### config.mk
export PLATFORM = ihp-sg13g2
export DESIGN_NAME = renode_ahb_arbiter
export DESIGN_NICKNAME = d
export VERILOG_FILES = /design/src/rtl/renode_ahb_pkg.sv /design/src/rtl/renode_rr_arbiter.sv /design/src/rtl/renode_ahb_arbiter.sv
export SDC_FILE = /design/constraint.sdc
export NUM_CORES = 1
export LEC_CHECK = 0
export BUFFER_PORTS_ARGS = -buffer_cell sg13g2_buf_1
export CORE_MARGIN = 20
export CORE_UTILIZATION = 50
export CTS_CLUSTER_DIAMETER = 200
export CTS_CLUSTER_SIZE = 8
export DETAILED_ROUTE_END_ITERATION = 10
export GPL_TIMING_DRIVEN = 1
export PLACE_DENSITY = 0.84
export SETUP_SLACK_MARGIN = 0.05
export SLEW_MARGIN = 30
export SYNTH_ARGS = -nofsm -noshare
export SYNTH_HDL_FRONTEND = slang
export SYNTH_HIERARCHICAL = 1
export SYNTH_SLANG_ARGS = --single-unit
### constraint.sdc
create_clock -name hclk -period 2.44 [get_ports hclk]
set_input_delay 0.122 -clock hclk [delete_from_list [all_inputs] [get_ports hclk]]
set_output_delay 0.122 -clock hclk [all_outputs]
set_load 0.01 [all_outputs]
### src/rtl/renode_ahb_pkg.sv
// Shared AHB-Lite types and helpers for the Renode AHB arbiter.
// Contents: AHB transfer/burst/response encodings, arbiter FSM states,
// strobe and alignment helpers (valid for bus widths up to 64 bits).
package renode_ahb_pkg;

  typedef enum logic [1:0] {
    TRANS_IDLE   = 2'b00,
    TRANS_NONSEQ = 2'b10
  } transfer_type_e;

  typedef enum logic [2:0] {
    BURST_SINGLE = 3'b000
  } burst_type_e;

  typedef enum logic {
    RESP_OKAY  = 1'b0,
    RESP_ERROR = 1'b1
  } response_t;

  typedef enum logic [1:0] {
    ARB_IDLE,
    ARB_ADDR,
    ARB_DATA,
    ARB_REJECT
  } arb_state_e;

  localparam int unsigned MAX_STRB_W = 8;

  // Byte lanes touched by a transfer of 2**size bytes at the given byte offset.
  function automatic logic [MAX_STRB_W-1:0] size_to_strobe(input logic [2:0] size,
                                                            input logic [2:0] offset);
    logic [15:0] ones;
    ones = (16'd1 << (5'd1 << size[1:0])) - 16'd1;
    return MAX_STRB_W'(ones << offset);
  endfunction

  // True when the low address bits are a multiple of 2**size (size <= 3).
  function automatic logic is_aligned(input logic [2:0] size, input logic [2:0] addr_lo);
    logic [3:0] mask;
    mask = (4'd1 << size[1:0]) - 4'd1;
    return ((mask & {1'b0, addr_lo}) == 4'd0);
  endfunction

endpackage

### src/rtl/renode_rr_arbiter.sv
// Combinational round-robin picker.
// Ports: req (pending requests), ptr (highest-priority index),
//        grant (one-hot), grant_idx (binary index of grant), any (some request pending).
module renode_rr_arbiter #(
  parameter int unsigned N     = 2,
  parameter int unsigned IDX_W = (N > 1) ? $clog2(N) : 1
) (
  input  logic [N-1:0]     req,
  input  logic [IDX_W-1:0] ptr,
  output logic [N-1:0]     grant,
  output logic [IDX_W-1:0] grant_idx,
  output logic             any
);

  // Scan N positions starting at ptr, wrapping; first pending request wins.
  always_comb begin
    grant     = '0;
    grant_idx = '0;
    any       = 1'b0;
    for (int unsigned k = 0; k < N; k++) begin
      if (!any && req[(32'(ptr) + k) % N]) begin
        any       = 1'b1;
        grant_idx = IDX_W'((32'(ptr) + k) % N);
        grant     = N'(1) << ((32'(ptr) + k) % N);
      end
    end
  end

endmodule

### src/rtl/renode_ahb_arbiter.sv
// Shares one AHB-Lite manager port between NUM_REQ request/response clients.
// One single transfer in flight, round-robin grant, local reject of bad size/alignment.
// Ports:
//   hclk/hreset                     clock, synchronous active-high reset
//   req_valid/ready/addr/write/size/wdata   per-client request channel (packed)
//   resp_valid/rdata/error          response pulse to the owning client
//   haddr/htrans/hwrite/hsize/hburst/hwstrb/hwdata   AHB manager outputs
//   hrdata/hready/hresp             AHB subordinate inputs
//   stall_flag                      sticky: a phase waited STALL_LIMIT cycles
module renode_ahb_arbiter
  import renode_ahb_pkg::*;
#(
  parameter int unsigned NUM_REQ     = 2,
  parameter int unsigned ADDR_W      = 32,
  parameter int unsigned DATA_W      = 32,
  parameter int unsigned STALL_LIMIT = 256
) (
  input  logic                    hclk,
  input  logic                    hreset,
  input  logic [NUM_REQ-1:0]      req_valid,
  output logic [NUM_REQ-1:0]      req_ready,
  input  logic [NUM_REQ*ADDR_W-1:0] req_addr,
  input  logic [NUM_REQ-1:0]      req_write,
  input  logic [NUM_REQ*3-1:0]    req_size,
  input  logic [NUM_REQ*DATA_W-1:0] req_wdata,
  output logic [NUM_REQ-1:0]      resp_valid,
  output logic [DATA_W-1:0]       resp_rdata,
  output logic                    resp_error,
  output logic [ADDR_W-1:0]       haddr,
  output logic [1:0]              htrans,
  output logic                    hwrite,
  output logic [2:0]              hsize,
  output logic [2:0]              hburst,
  output logic [DATA_W/8-1:0]     hwstrb,
  output logic [DATA_W-1:0]       hwdata,
  input  logic [DATA_W-1:0]       hrdata,
  input  logic                    hready,
  input  logic                    hresp,
  output logic                    stall_flag
);

  localparam int unsigned STRB_W = DATA_W / 8;
  localparam int unsigned OFF_W  = $clog2(STRB_W);
  localparam int unsigned IDX_W  = (NUM_REQ > 1) ? $clog2(NUM_REQ) : 1;
  localparam int unsigned CNT_W  = $clog2(STALL_LIMIT + 1);

  arb_state_e          state_q, state_d;
  logic [IDX_W-1:0]    ptr_q, ptr_d;
  logic [IDX_W-1:0]    owner_q, owner_d;
  logic [ADDR_W-1:0]   haddr_q, haddr_d;
  logic                hwrite_q, hwrite_d;
  logic [2:0]          hsize_q, hsize_d;
  logic [STRB_W-1:0]   hwstrb_q, hwstrb_d;
  logic [DATA_W-1:0]   wdata_q, wdata_d;
  logic [DATA_W-1:0]   hwdata_q, hwdata_d;
  transfer_type_e      htrans_q, htrans_d;
  logic [NUM_REQ-1:0]  resp_valid_q, resp_valid_d;
  logic [DATA_W-1:0]   resp_rdata_q, resp_rdata_d;
  logic                resp_error_q, resp_error_d;
  logic [CNT_W-1:0]    stall_cnt_q, stall_cnt_d;
  logic                stall_flag_q, stall_flag_d;
  logic [NUM_REQ-1:0]  req_ready_c;

  logic [NUM_REQ-1:0]  arb_grant;
  logic [IDX_W-1:0]    arb_idx;
  logic                arb_any;

  logic [ADDR_W-1:0]   sel_addr;
  logic [2:0]          sel_size;
  logic                sel_write;
  logic [DATA_W-1:0]   sel_wdata;
  logic                sel_ok;

  renode_rr_arbiter #(
    .N     (NUM_REQ),
    .IDX_W (IDX_W)
  ) u_rr (
    .req       (req_valid),
    .ptr       (ptr_q),
    .grant     (arb_grant),
    .grant_idx (arb_idx),
    .any       (arb_any)
  );

  // Fields of the requester the arbiter currently points at.
  assign sel_addr  = req_addr[32'(arb_idx)*ADDR_W +: ADDR_W];
  assign sel_size  = req_size[32'(arb_idx)*3 +: 3];
  assign sel_write = req_write[arb_idx];
  assign sel_wdata = req_wdata[32'(arb_idx)*DATA_W +: DATA_W];
  assign sel_ok    = (sel_size <= 3'(OFF_W)) && is_aligned(sel_size, sel_addr[2:0]);

  // Next-state and registered-output logic.
  always_comb begin
    state_d      = state_q;
    ptr_d        = ptr_q;
    owner_d      = owner_q;
    haddr_d      = haddr_q;
    hwrite_d     = hwrite_q;
    hsize_d      = hsize_q;
    hwstrb_d     = hwstrb_q;
    wdata_d      = wdata_q;
    hwdata_d     = hwdata_q;
    htrans_d     = htrans_q;
    resp_valid_d = '0;
    resp_rdata_d = '0;
    resp_error_d = 1'b0;
    stall_cnt_d  = '0;
    stall_flag_d = stall_flag_q;
    req_ready_c  = '0;

    case (state_q)
      ARB_IDLE: begin
        if (arb_any && !hreset) begin
          req_ready_c = arb_grant;
          owner_d     = arb_idx;
          ptr_d       = (32'(arb_idx) == NUM_REQ - 1) ? '0 : arb_idx + IDX_W'(1);
          wdata_d     = sel_wdata;
          hwrite_d    = sel_write;
          if (sel_ok) begin
            haddr_d  = sel_addr;
            hsize_d  = sel_size;
            hwstrb_d = STRB_W'(size_to_strobe(sel_size, 3'(sel_addr[OFF_W-1:0])));
            htrans_d = TRANS_NONSEQ;
            state_d  = ARB_ADDR;
          end else begin
            state_d  = ARB_REJECT;
          end
        end
      end

      ARB_REJECT: begin
        resp_valid_d = NUM_REQ'(1) << owner_q;
        resp_error_d = 1'b1;
        state_d      = ARB_IDLE;
      end

      ARB_ADDR: begin
        if (hready) begin
          htrans_d = TRANS_IDLE;
          hwdata_d = hwrite_q ? wdata_q : '0;
          state_d  = ARB_DATA;
        end
      end

      ARB_DATA: begin
        if (hready) begin
          resp_valid_d = NUM_REQ'(1) << owner_q;
          resp_error_d = (hresp == RESP_ERROR);
          resp_rdata_d = (!hwrite_q && (hresp == RESP_OKAY)) ? hrdata : '0;
          hwdata_d     = '0;
          state_d      = ARB_IDLE;
        end
      end

      default: state_d = ARB_IDLE;
    endcase

    // Wait-state watchdog: consecutive hready-low cycles within one phase.
    if ((state_q == ARB_ADDR || state_q == ARB_DATA) && !hready) begin
      stall_cnt_d = (stall_cnt_q == CNT_W'(STALL_LIMIT)) ? stall_cnt_q
                                                         : stall_cnt_q + CNT_W'(1);
      if (stall_cnt_d == CNT_W'(STALL_LIMIT)) begin
        stall_flag_d = 1'b1;
      end
    end
  end

  // State and output registers.
  always_ff @(posedge hclk) begin
    if (hreset) begin
      state_q      <= ARB_IDLE;
      ptr_q        <= '0;
      owner_q      <= '0;
      haddr_q      <= '0;
      hwrite_q     <= 1'b0;
      hsize_q      <= '0;
      hwstrb_q     <= '0;
      wdata_q      <= '0;
      hwdata_q     <= '0;
      htrans_q     <= TRANS_IDLE;
      resp_valid_q <= '0;
      resp_rdata_q <= '0;
      resp_error_q <= 1'b0;
      stall_cnt_q  <= '0;
      stall_flag_q <= 1'b0;
    end else begin
      state_q      <= state_d;
      ptr_q        <= ptr_d;
      owner_q      <= owner_d;
      haddr_q      <= haddr_d;
      hwrite_q     <= hwrite_d;
      hsize_q      <= hsize_d;
      hwstrb_q     <= hwstrb_d;
      wdata_q      <= wdata_d;
      hwdata_q     <= hwdata_d;
      htrans_q     <= htrans_d;
      resp_valid_q <= resp_valid_d;
      resp_rdata_q <= resp_rdata_d;
      resp_error_q <= resp_error_d;
      stall_cnt_q  <= stall_cnt_d;
      stall_flag_q <= stall_flag_d;
    end
  end

  // req_ready is the same-cycle accept strobe of the request handshake.
  assign req_ready  = req_ready_c;
  assign resp_valid = resp_valid_q;
  assign resp_rdata = resp_rdata_q;
  assign resp_error = resp_error_q;
  assign haddr      = haddr_q;
  assign htrans     = htrans_q;
  assign hwrite     = hwrite_q;
  assign hsize      = hsize_q;
  assign hburst     = BURST_SINGLE;
  assign hwstrb     = hwstrb_q;
  assign hwdata     = hwdata_q;
  assign stall_flag = stall_flag_q;

endmodule

Word level (Yosys, flattened, before mapping)
Index checks and enable logic that the tools add are counted.

word-level totals
  register bits after elaboration = 155
  output and inout port bits = 115
  word-level logic and storage cells = 104

operators by class
  add/subtract/negate cells = 5
  multiply operators = 1
  magnitude comparators = 4
  eq/ne operators = 9
  shifts and indexed selects = 10
  mux-type cells = 32
  bitwise gates (word level) = 6
  reduce and logical (&&, ||, !) cells = 22

operators with widths
  cell                                                                   number
  64-bit by 7-bit variable part select with 32-bit output                2
  32-bit 2-to-1 mux                                                      3
  32-bit one-hot mux with 2 select lines                                 1
  2-bit 2-to-1 mux                                                       11
  9-bit equality test (second input constant)                            2
  1-bit by 5-bit left shift with 16-bit output (first input constant)    1
  16-bit by 2-bit left shift with 4-bit output                           1
  16-bit by 1-bit subtractor with 16-bit output (second input constant)  1
  1-bit 2-to-1 mux                                                       12
  9-bit by 1-bit adder with 9-bit output (second input constant)         1
  9-bit 2-to-1 mux                                                       1
  3-bit AND reduction                                                    3
  2-bit != test (second input constant)                                  4
  2-bit one-hot mux with 2 select lines                                  2
  2-bit one-hot mux with 4 select lines                                  1
  1-bit by 2-bit < comparator with 1-bit output (second input constant)  3
  6-bit by 4-bit variable part select with 3-bit output                  1
  1-bit by 1-bit left shift with 2-bit output (first input constant)     3
  1-bit logical AND                                                      5
  1-bit NOT                                                              5
  1-bit by 2-bit left shift with 5-bit output (first input constant)     1
  4-bit by 3-bit AND with 4-bit output                                   1
  2-bit equality test (second input constant)                            2
  1-bit logical NOT                                                      4
  15 further kinds                                                       18

Depth between registers and ports, before layout
Gate-level depths: netlist (run 1).

  word-level depth = 16
  gate-level depth with buffers = 11
  mapped depth without buffers = 7

Modules after synthesis
Netlist (run 1), hierarchy kept.

by module, submodules not included
  module              times used  cells an instance  area an instance (µm²)  seq. area each (µm²)
  renode_ahb_arbiter  1           754                13,150.8                7,544.3
  renode_rr_arbiter   1           6                  49.0                    0.0

Worst setup path before layout (run 1)
No wires, ideal clock.

  path kind = reg-to-reg
  start point = reg ptr_q
  end point = reg hwstrb_q[0], in the netlist hwstrb[0]
  arrival = 1.232 ns
  required time = 2.322 ns
  setup slack = 1.090 ns
  stages on the path, launching flop included = 11
  path buffers = 4
  path through = dfrbpq_1 nand2b_1 and2_1 buf_16 mux2_2 buf_8 a21oi_2 o21ai_1 buf_8 buf_16 mux2_1

on the way
  cells in the longest elaborated chain, start to end = 14

RTL lines
  what                                                                                                   RTL line                   source
  start, declared                                                                                        renode_ahb_arbiter.sv:48   logic [IDX_W-1:0] ptr_q, ptr_d;
  start signal, assigned                                                                                 renode_ahb_arbiter.sv:188  ptr_q <= ptr_d;
  1-bit 2-to-1 mux (not written as such) (2 in a row)                                                    renode_rr_arbiter.sv:21    if (!any && req[(32'(ptr) + k) % N]) begin
  1-bit 2-to-1 mux                                                                                       renode_rr_arbiter.sv:21
  1-bit logical NOT                                                                                      renode_rr_arbiter.sv:21
  1-bit logical AND                                                                                      renode_rr_arbiter.sv:21
  1-bit 2-to-1 mux (*)                                                                                   renode_rr_arbiter.sv:21
  via arb_idx                                                                                            renode_ahb_arbiter.sv:65   logic [IDX_W-1:0] arb_idx;
  parallel branches: the longest is 8 deep, another holds 16-bit by 1-bit subtractor with 16-bit output  --
  end signal, assigned                                                                                   renode_ahb_arbiter.sv:193  hwstrb_q <= hwstrb_d;
  end, declared                                                                                          renode_ahb_arbiter.sv:53   logic [STRB_W-1:0] hwstrb_q, hwstrb_d;

Mark *: on every way through the listed nets, which the timed path passes. The select of a mux whose other input is x is not followed.
A chain may end at the register's enable or synchronous reset.

Worst setup path after layout (run 1)
  start point = reg ptr_q
  end point = reg haddr_q[28], in the netlist haddr[28]

on the way
  cells in the longest elaborated chain, start to end = 14

RTL lines
  what                                                   RTL line                   source
  1-bit 2-to-1 mux (not written as such) (2 in a row)    renode_rr_arbiter.sv:21
  1-bit 2-to-1 mux                                       renode_rr_arbiter.sv:21
  1-bit logical NOT                                      renode_rr_arbiter.sv:21
  1-bit logical AND                                      renode_rr_arbiter.sv:21
  1-bit 2-to-1 mux (*)                                   renode_rr_arbiter.sv:21
  via arb_idx                                            renode_ahb_arbiter.sv:65
  1-bit by 2-bit multiplier with 3-bit output            renode_ahb_arbiter.sv:87   assign sel_size = req_size[32'(arb_idx)*3 +: 3];
  6-bit by 4-bit variable part select with 3-bit output  renode_ahb_arbiter.sv:87
  1-bit by 2-bit left shift with 4-bit output            renode_ahb_pkg.sv:40       mask = (4'd1 << size[1:0]) - 4'd1;
  4-bit by 1-bit subtractor with 4-bit output            renode_ahb_pkg.sv:40
  4-bit by 3-bit AND with 4-bit output                   renode_ahb_pkg.sv:41       return ((mask & {1'b0, addr_lo}) == 4'd0);
  4-bit logical NOT                                      renode_ahb_pkg.sv:41
  1-bit logical AND                                      renode_ahb_arbiter.sv:90   assign sel_ok = (sel_size <= 3'(OFF_W)) && is_aligned(sel_size, sel_addr[2:0]);
  3-bit AND reduction (no line)                          --
  end signal, assigned                                   renode_ahb_arbiter.sv:190  haddr_q <= haddr_d;
  end, declared                                          renode_ahb_arbiter.sv:50   logic [ADDR_W-1:0] haddr_q, haddr_d;

The timed path passes the listed nets; every way through them passes the cells marked *. The select of a mux whose other input is x is not followed.

==> summary.txt, run 1 <==
Timing
  • Slew Limit Fails: 0
  • Tmin final: approximately 2100 ps
  • RSZ-0062 raised after global routing: no
  • Worst slew pin tran: 311 ps
  • Finish-stage setup viols: 0
  • Fmax: 477 MHz
  • Max-fanout violation count: 1
  • Rel. slew slack: 0.876
  • WHS: 7.60 ps
  • Post-Route Setup TNS: 0 ps
  • Final Hold Vio Count: 0
  • Period utilization: 0.859
  • Worst Skew: 6.35 ps

Clocking
  • Root buf cell: buf_8
  • Num CTS Buffers: 49
  • CTS tree: built
  • Clk pin slew, worst setup/hold paths: around 30 ps
  • Clock latency at the later pin of the worst-skew pair: ~370 ps
  • CTS Sinks: 154
  • Post-CTS Resized: 0
  • CTS HTree Levels: 5
  • Post-CTS Setup Bufs: 0
  • Clock Tree Buf Depth: 3

Routing
  • Final ANT Viol Nets: 0
  • DR vias/cell: 5.21
  • Drc violations: 0
  • Post-DR wirelength/cell: 25.7 um
  • First-pass detailed-route iteration total: 4
  • WL final: 34.4 mm
  • Routed via count: 6962
  • DRT iter0 DRCs: 346

Hold path
  • Worst Hold Class: in2reg

Outcome
  • Violated checks: fanout limit
  • Status: finished, violations left

Floorplanning
  • Die footprint: about 40000 um2
  • Die Span X: just over 200 um
  • IO Pins: between 200 and 300
  • Rows: 42
  • Initial Util: 0.512
  • Tapcells inserted: 0
  • Placeable Area: 25800 um2
  • Height of the die: 202 um

Place
  • Routability congestion estimate: 0.639
  • PortBufs: 284
  • Hpwl dp: between 20 and 25 mm

Logic synthesis
  • Synth Instances: 760
  • Sequential area share after synthesis: 0.572
  • Synth Register Bits: 154
  • Post-synth top area share: 0.572
  • Post-synth top flop: dfrbpq_1
  • Syn_area_per_cell: 17.4 um2
  • Yosys top cell by area: dfrbpq_1
  • Post-synth cell types: 32
  • Number of synthesis warnings: 4
  • Mapped Area: 13200 um2
  • Count leader, synth: dfrbpq_1
  • Most frequent cells after synthesis: dfrbpq_1 (154), a21oi_1 (142), nor2_1 (86)
  • Top post-synthesis cells by area: dfrbpq_1 (57%), a21oi_1 (9.8%), nor2_1 (4.7%), nor2b_1 (4.5%), nand3b_1 (3.4%)

Critical path
  • Worst path slowest cell: dlygate4sd3_1
  • Crit path top cell by count: buf_1
  • Crit-path max cell delay: 400 ps
  • Endpoint class of the critical path: register
  • Critical Path RT: about 2700 ps
  • Critical-path maximum fanout: 8
  • Setup CP Type: reg2reg
  • Crit path DAT: 2330 ps
  • Cell Chain, Critical Path: nand2b_1 > and2_1 > buf_1 > buf_1 > buf_1 > buf_1 > buf_1 > buf_1 > a21oi_1 > dlygate4sd3_1 > o21ai_1
  • Crit start category: register

Final layout
  • Filler instances: 1115
  • Share of layout cells above drive strength 1: 0.0412
  • Fin nets: 1506
  • Area Growth Syn to Fin: 43.2%
  • # diodes: 0

Job
  • Max_cap viols: 0

Global routing
  • Global route overflow: 0
  • First-pass GRT wire length: 51.5 mm
  • Vias in the first global route: 6978
  • Initial antenna violation count: 0
  • Largest net degree at the start of global routing: 17
  • Gr usage total: 0.110

Power and ir drop
  • Max VDD drop: slightly above 7 mV
  • Pwr per Cell Area: 366 nW/um2
  • LEAKAGE: 566 nW
[cell families (layout without fill, tap and decap cells)]
group,Yosys count,after routing,share of synthesized area
other,2,158,0.00110
XOR/XNOR,9,9,0.00990
AND/OR/NAND/NOR,327,327,0.220
flip-flops,154,154,0.572
multiplexers,7,7,0.00976
AO/OA/AOI/OAI,184,184,0.128
buffers and inverters,77,497,0.0606
[power by group]
group	switching [mW]	internal, mW	total (mW)
Clock	0.877	1.95	2.83
Combinational	0.293	0.240	0.532
Sequential	0.0306	3.53	3.56
Total	1.20	5.72	6.92
[layout make-up]
class / count / area, um2 / area share
Inverter: 5 / 27.2 / 0.00144
Tie cell: 158 / 1150 / 0.0607
Sequential cell: 154 / 7540 / 0.399
Clock inverter: 6 / 32.7 / 0.00173
Timing Repair Buffer: 437 / 3810 / 0.201
Multi-Input combinational cell: 527 / 4840 / 0.256
Clock buffer: 49 / 1500 / 0.0796
[worst max-delay path: cells and delay by family (launching register included)]
family | cells | cell delay, ps
flip-flops | 1 | 190
buffers and inverters | 7 | 1390
AO/OA/AOI/OAI | 2 | 180
AND/OR/NAND/NOR | 2 | 200
[timing repair]
action,CTS,global route
endpoints found under the hold margin,60,0
hold buffers,70,0
endpoints found under the setup margin,0,0
[placed cells by master (no fill, tap or decap), types with 5 or more instances in the layout]
cell and n:
xor2_1 5, nor3_1 7, nand2b_1 7, dlygate4sd3_1 70, inv_1 11, buf_8 33
buf_16 16, nand3b_1 35, tiehi 154, dfrbpq_1 154, nand3_1 36, and2_1 39
nor2b_1 66, nand2_1 42, mux2_1 6, nor2_1 86, buf_1 366, o21ai_1 39
a21oi_1 142
[registers in the layout (all words and copies together) (netlist names)]
name and flops:
hsize 3, resp_valid 2, stall_cnt_q 9, hwrite 1
owner_q 1, htrans 1, hwdata 32, state_q 2
wdata_q 32, ptr_q 1, resp_error 1, hwstrb 4
haddr 32, stall_flag 1, resp_rdata 32
[final timing paths]
| check | from | to | slack, ps | cells past startpoint |
|---|---|---|---|---|
| setup / recovery | ptr_q | haddr[28] | 340 | 11 |
| hold / removal | req_addr[36] | haddr[4] | 8 | 3 |
| setup reg to reg | ptr_q | haddr[28] | 340 | 11 |
| hold reg to reg | hwdata[24] | hwdata[24] | 290 | 2 |
[per-layer routing]
layer / vias to the layer above / GRT usage / wire length, um
Metal3: 173 / 0.153 / 13500
Metal5: - / 0 / 3
Metal1: 3650 / - / -
Metal4: 2 / 0.00569 / 1230
Metal2: 3137 / 0.300 / 19700
[through the flow]
step           cells  power (mW)  setup slack [ps]  area [um2]   util
3_3_place_gp    1211        4.01               626       16200  0.630
3_5_place_dp    1211        4.02               558       16200  0.630
6_report        1336        6.92               344       18900  0.734
4_1_cts         1336        6.91               394       18900  0.734
2_1_floorplan    916        3.88              1090       14300      -
5_1_grt         1336        7.12               178       18900  0.734
No activity file was read; power rests on OpenSTA's default activity.
==> inputs of run 2 (changes only) <==
--- a/config.mk
+++ b/config.mk
@@ -6,7 +6,6 @@
 export NUM_CORES = 1
 export LEC_CHECK = 0
 export BUFFER_PORTS_ARGS = -buffer_cell sg13g2_buf_1
-export CORE_MARGIN = 20
 export CORE_UTILIZATION = 50
 export CTS_CLUSTER_DIAMETER = 200
 export CTS_CLUSTER_SIZE = 8
==> run 2 against run 1 <==
The run still ends with fanout limit unresolved. Flip-flop and latch count did not move. Largest cell class unchanged. Sequential share of layout area is 0.15 points lower. Final area up 0.37%. Clock skew up 2.6 ps. Combinational power rose by 2%. Final cell count grew 0.37%. Maximum frequency is 1.4% lower. Setup slack got worse by 31 ps. First-iteration DRC count increased by 27%.
==> summary.txt, run 2 (synthesis gave the netlist of run 1 again) <==
Routing
  • Final ANT Viol Nets: 0
  • First-pass detailed-route iteration total: 5
  • Drc violations: 0
  • Metal4 wire length: 1.72 mm
  • DR vias/cell: 5.20
  • Post-DR wirelength/cell: 25.6 um
  • Metal3 wire len: 13.5 mm
  • WL final: 34.3 mm
  • Metal2 Wirelength: roughly 19 mm
  • Routed via count: 6978
  • Highest Signal Layer: Metal5
  • DRT iter0 DRCs: around 440

Critical path
  • Reg-to-Reg Start: ptr_q
  • Endpoint class of the critical path: register
  • Critical-path maximum fanout: 8
  • Critical R2R Capture: haddr[23]
  • FF-to-FF setup slack: 310 ps
  • Setup CP Type: reg2reg
  • CP startpoint: ptr_q
  • Critical Path RT: between 2000 and 3000 ps
  • Setup crit end: haddr[23]
  • FF-to-FF path depth: 11
  • Crit start category: register
  • Crit path DAT: 2370 ps

Clocking
  • Num CTS Buffers: 49
  • CTS HTree Levels: 5
  • Clock Tree Buf Depth: 3
  • CTS Sinks: 154
  • CTS tree: built
  • Clock latency at the later pin of the worst-skew pair: 370 ps
  • Clk pin slew, worst setup/hold paths: 30 ps
  • Root buf cell: buf_8
  • Post-CTS Resized: 0
  • Post-CTS Setup Bufs: 0

Global routing
  • First-pass GRT wire length: between 50 and 60 mm
  • Global route overflow: 0
  • Vias in the first global route: 7024
  • Gr usage total: 0.117
  • Initial antenna violation count: 0
  • Largest net degree at the start of global routing: 17

Final layout
  • # diodes: 0
  • Commonest non-fill, non-tap cells in the layout: buf_1 (368), dfrbpq_1 (154), tiehi (154), a21oi_1 (142), nor2_1 (86)
  • Most common cell after layout, fill and taps aside: buf_1
  • Fin nets: 1511
  • Share of layout cells above drive strength 1: 0.0403
  • Area Growth Syn to Fin: 43.8%

Floorplanning
  • Initial Util: 0.514
  • Placeable Area: 25700 um2
  • Tapcells inserted: 0
  • Rows: 42
  • Die footprint: 39000 um2
  • Height of the die: between 150 and 200 um
  • Die Span X: ~200 um
  • IO Pins: 289

Timing
  • Worst slew pin tran: between 300 and 400 ps
  • Tmin final: approximately 2100 ps
  • Slew Limit Fails: 0
  • Final Hold Vio Count: 0
  • Max-fanout violation count: 1
  • WHS: 23.1 ps
  • RSZ-0062 raised after global routing: no
  • Rel. slew slack: 0.868
  • Fmax: 470 MHz
  • Period utilization: 0.872
  • Worst Skew: between 8 and 9 ps
  • Post-Route Setup TNS: 0 ps
  • Finish-stage setup viols: 0

Power and ir drop
  • Pwr per Cell Area: 365 nW/um2
  • LEAKAGE: between 500 and 600 nW
  • Max VDD drop: between 3 and 4 mV

Place
  • PortBufs: 284
  • Routability congestion estimate: 0.583
  • Hpwl dp: between 20 and 25 mm

Hold path
  • Worst Hold Class: in2reg

Outcome
  • Violated checks: fanout limit
  • Status: finished, violations left

Job
  • Max_cap viols: 0
==> run 2: cell count changes in the layout (fill, tap and decap cells not counted), sizes merged <==
cell / delta
dlygate4sd3: +4
buf: +1
==> run 2: how the worst min path moves through the flow <==
stage | slack, ps | depth (start not counted) | end | startpoint
finish | 20 | 4 | haddr[18] | req_addr[18]
global placement | 270 | 2 | resp_rdata[3] | hrdata[3]
detailed placement | 270 | 2 | resp_rdata[23] | hrdata[23]
global route | 8 | 5 | wdata_q[21] | req_wdata[53]
CTS | 0.6 | 4 | haddr[5] | req_addr[5]
floorplan | 210 | 1 | resp_rdata[0] | hrdata[0]
==> run 2: through the flow <==
stage	util	instance area [um2]	setup WS [ps]	std cells	total power, mW
floorplan	-	14300	1090	916	3.88
CTS	0.739	19000	399	1341	6.91
global placement	0.632	16200	635	1212	4.01
global route	0.739	19000	203	1341	7.14
detailed placement	0.632	16200	564	1212	4.02
finish	0.739	19000	313	1341	6.93
==> run 2: layout make-up <==
| cell class | instances | area (um2) |
|---|---|---|
| sequential | 154 | 7540 |
| fill | 1110 | 6710 |
| multi-input combinational | 527 | 4840 |
| timing repair buffer | 442 | 3880 |
| clock buffer | 49 | 1500 |
| tie | 158 | 1150 |
| clock inverter | 6 | 32.7 |
| inverter | 5 | 27.2 |
==> run 2: critical path, stage by stage (launching register included) <==
cell and delay (ps):
dfrbpq_1 190, nand2b_1 80, and2_1 170, buf_1 220, buf_1 210, buf_1 190
buf_1 180, buf_1 160, nor2b_1 70, a21oi_1 90, dlygate4sd3_1 390, o21ai_1 50
==> run 2: where the power goes <==
part | switching [mW] | internal (mW)
Clock | 0.880 | 1.95
Combinational | 0.295 | 0.245
Sequential | 0.0313 | 3.53
==> run 2: per-layer routing <==
layer,global-route usage,up-vias
Metal5,0,-
Metal4,0.00853,2
Metal3,0.161,198
Metal2,0.315,3121
Metal1,-,3657
==> run 2: what timing repair did <==
action,in CTS,in global routing
endpoints found under the setup margin,0,0
hold buffers,74,0
endpoints found under the hold margin,61,0
==> inputs of run 3 (changes only) <==
--- a/config.mk
+++ b/config.mk
@@ -5,13 +5,15 @@
 export SDC_FILE = /design/constraint.sdc
 export NUM_CORES = 1
 export LEC_CHECK = 0
+export ABC_AREA = 1
 export BUFFER_PORTS_ARGS = -buffer_cell sg13g2_buf_1
+export CORE_MARGIN = 24
 export CORE_UTILIZATION = 50
 export CTS_CLUSTER_DIAMETER = 200
 export CTS_CLUSTER_SIZE = 8
 export DETAILED_ROUTE_END_ITERATION = 10
 export GPL_TIMING_DRIVEN = 1
-export PLACE_DENSITY = 0.84
+export PLACE_DENSITY = 0.85
 export SETUP_SLACK_MARGIN = 0.05
 export SLEW_MARGIN = 30
 export SYNTH_ARGS = -nofsm -noshare
==> run 3 against run 2 <==
The flow still finishes with violations (fanout limit). Largest power group unchanged. Sequential share of layout area shrank 0.86 points. Largest cell class unchanged. Final area is 2.2% higher. Sequential power rose by 4%. Power increased by 5.6%. Synthesized area shrank 4.6%. Global-route usage grew 0.74 points. Highest routed layer unchanged. Setup slack worse by 100 ps.
==> summary.txt, run 3 <==
Critical path
  • CP startpoint: state_q[1]
  • Stages on worst setup path: 8
  • Critical R2R Capture: wdata_q[23]
  • FF-to-FF setup slack: approximately 210 ps
  • Critical Path RT: 2700 ps
  • Setup crit end: wdata_q[23]
  • Setup CP Type: reg2reg
  • Endpoint class of the critical path: register
  • Crit-path max cell delay: 400 ps
  • Worst path slowest cell: dlygate4sd3_1
  • Crit start category: register
  • FF-to-FF path depth: 8
  • Buf/Inv on CP: 3
  • Critical-path maximum fanout: 8
  • Crit path DAT: 2490 ps
  • Cell Chain, Critical Path: nor2_1 > nand3_1 > nor2_1 > buf_1 > buf_1 > nand2_1 > a21oi_1 > dlygate4sd3_1
  • Top delay family on crit path: simple AND/OR/NAND/NOR gates
  • Reg-to-Reg Start: state_q[1]

Clocking
  • Clock Tree Buf Depth: 3
  • Post-CTS Resized: 0
  • CTS Sinks: between 150 and 200
  • Clk pin slew, worst setup/hold paths: 30 ps
  • Num CTS Buffers: approximately 50
  • CTS HTree Levels: 5
  • CTS tree: built
  • Clock latency at the later pin of the worst-skew pair: about 370 ps
  • Root buf cell: buf_8

Final layout
  • Filler instances: 907
  • Multi-input logic area: 4290 um2
  • Most common cell after layout, fill and taps aside: buf_1
  • Sequential cell area: 7540 um2
  • Commonest non-fill, non-tap cells in the layout: buf_1 (358), dfrbpq_1 (154), tiehi (154), dlygate4sd3_1 (130), a21oi_1 (121)
  • Fin nets: 1524
  • Share of layout cells above drive strength 1: 0.0510
  • Fin cells: 1354
  • Area Growth Syn to Fin: 54.1%
  • # diodes: 0

Logic synthesis
  • Mapped Area: 12600 um2
  • Most frequent cells after synthesis: dfrbpq_1 (154), a21oi_1 (121), nor2b_1 (80)
  • Synth Instances: 715
  • Post-synth top area share: 0.599
  • Sequential area share after synthesis: 0.599
  • Synth Register Bits: 154
  • Number of synthesis warnings: 4
  • Post-synth cell types: 26
  • Yosys top cell by area: dfrbpq_1
  • Post-synth top flop: dfrbpq_1
  • Syn_area_per_cell: around 18 um2
  • Count leader, synth: dfrbpq_1
  • Top post-synthesis cells by area: dfrbpq_1 (60%), a21oi_1 (8.7%), nor2b_1 (5.8%), nor2_1 (3.9%), o21ai_1 (3.1%)

Power and ir drop
  • Max VDD drop: 4.68 mV
  • Pwr per Cell Area: 377 nW/um2
  • LEAKAGE: around 490 nW

Outcome
  • Status: finished, violations left
  • Violated checks: fanout limit

Global routing
  • Largest net degree at the start of global routing: 17
  • Vias in the first global route: between 7000 and 8000
  • Gr usage total: 0.124
  • Initial antenna violation count: 0
  • First-pass GRT wire length: 58.2 mm
  • Global route overflow: 0

Floorplanning
  • IO Pins: just under 300
  • Height of the die: 207 um
  • Initial Util: 0.513
  • Placeable Area: 24500 um2
  • Die Span X: 207 um
  • Die footprint: 42700 um2
  • Rows: 41
  • Tapcells inserted: 0

Timing
  • Period utilization: 0.914
  • Max-fanout violation count: 1
  • Rel. slew slack: 0.846
  • RSZ-0062 raised after global routing: no
  • Worst slew pin tran: 387 ps
  • Fmax: 449 MHz
  • Worst Skew: 18.3 ps
  • Tmin final: approximately 2200 ps
  • Final Hold Vio Count: 0
  • Post-Route Setup TNS: 0 ps
  • Finish-stage setup viols: 0
  • Slew Limit Fails: 0

Place
  • Hpwl dp: between 20 and 30 mm
  • PortBufs: roughly 280
  • Routability congestion estimate: about 0.64
  • Placed Cells: approximately 1200

Routing
  • First-pass detailed-route iteration total: 5
  • WL final: 40.5 mm
  • DR vias/cell: 5.60
  • DRT iter0 DRCs: 568
  • Routed via count: 7587
  • Final ANT Viol Nets: 0
  • Drc violations: 0
  • Post-DR wirelength/cell: 29.9 um

Hold path
  • Worst Hold Class: in2reg

Job
  • Max_cap viols: 0
-- run 3: per-stage QoR --
| step | utilization | total power, mW | setup slack, ps | area [um2] | hold slack (ps) |
|---|---|---|---|---|---|
| after floorplan | - | 4.06 | 1090 | 13700 | 212 |
| after global routing | 0.790 | 7.53 | 77.9 | 19400 | 11.0 |
| after detailed placement | 0.641 | 4.29 | 444 | 15700 | 263 |
| after global placement | 0.641 | 4.28 | 575 | 15700 | 262 |
| final | 0.790 | 7.32 | 211 | 19400 | 21.0 |
| after CTS | 0.790 | 7.26 | 350 | 19400 | 0.146 |
-- run 3: worst min path at each step --
stage                       startpoint             to  slack, ps  cells after the start
after CTS                 req_addr[59]      haddr[27]        0.1                      3
after detailed placement       owner_q  resp_valid[0]        260                      1
after global routing       req_addr[4]       haddr[4]         10                      4
after floorplan              hrdata[0]  resp_rdata[0]        210                      1
final                     req_addr[59]      haddr[27]         20                      3
after global placement         owner_q  resp_valid[0]        260                      1
-- run 3: cells by family after synthesis --
kind of cell	share of synthesized area
AOI/OAI and AO/OA	0.163
and+or+nand+nor	0.171
xor gates and xnor gates	0.00692
other	0.00115
buffers and inverters	0.0592
DFF	0.599
-- run 3: worst register-to-register path, delay by kind of cell, from the launching register on --
kind | cells | stage delay (ps)
AND/OR/NAND/NOR | 4 | 910
AO/OA/AOI/OAI | 1 | 150
flip-flops | 1 | 200
buffers and inverters | 3 | 860
-- run 3: power breakdown --
group          internal [mW]  total [mW]  switching [mW]
logic                  0.369       0.794           0.425
clock network           1.95        2.83           0.881
registers               3.63        3.69          0.0591
-- run 3: repair_timing --
item | in CTS | in global routing
endpoints found under the hold margin | 91 | 0
hold buffers | 130 | 0
setup buffers | 0 | 0
-- run 3: area by class of cell --
cell class | count | area share
tie cells | 158 | 0.0591
flip-flops and latches | 154 | 0.389
inverters | 25 | 0.00739
repair buffers | 490 | 0.244
multi-input cells | 472 | 0.221
clock inverters | 6 | 0.00168
clock buffers | 49 | 0.0775
-- run 3: metal layers --
layer / global-route usage / wire length [um] / vias up / share of wire
Metal4: 0.0101 / 2830 / 2 / 0.070
Metal5: 0 / 12 / - / 0.00030
Metal3: 0.176 / 16600 / 377 / 0.41
Metal1: - / - / 3660 / -
Metal2: 0.327 / 21100 / 3548 / 0.52
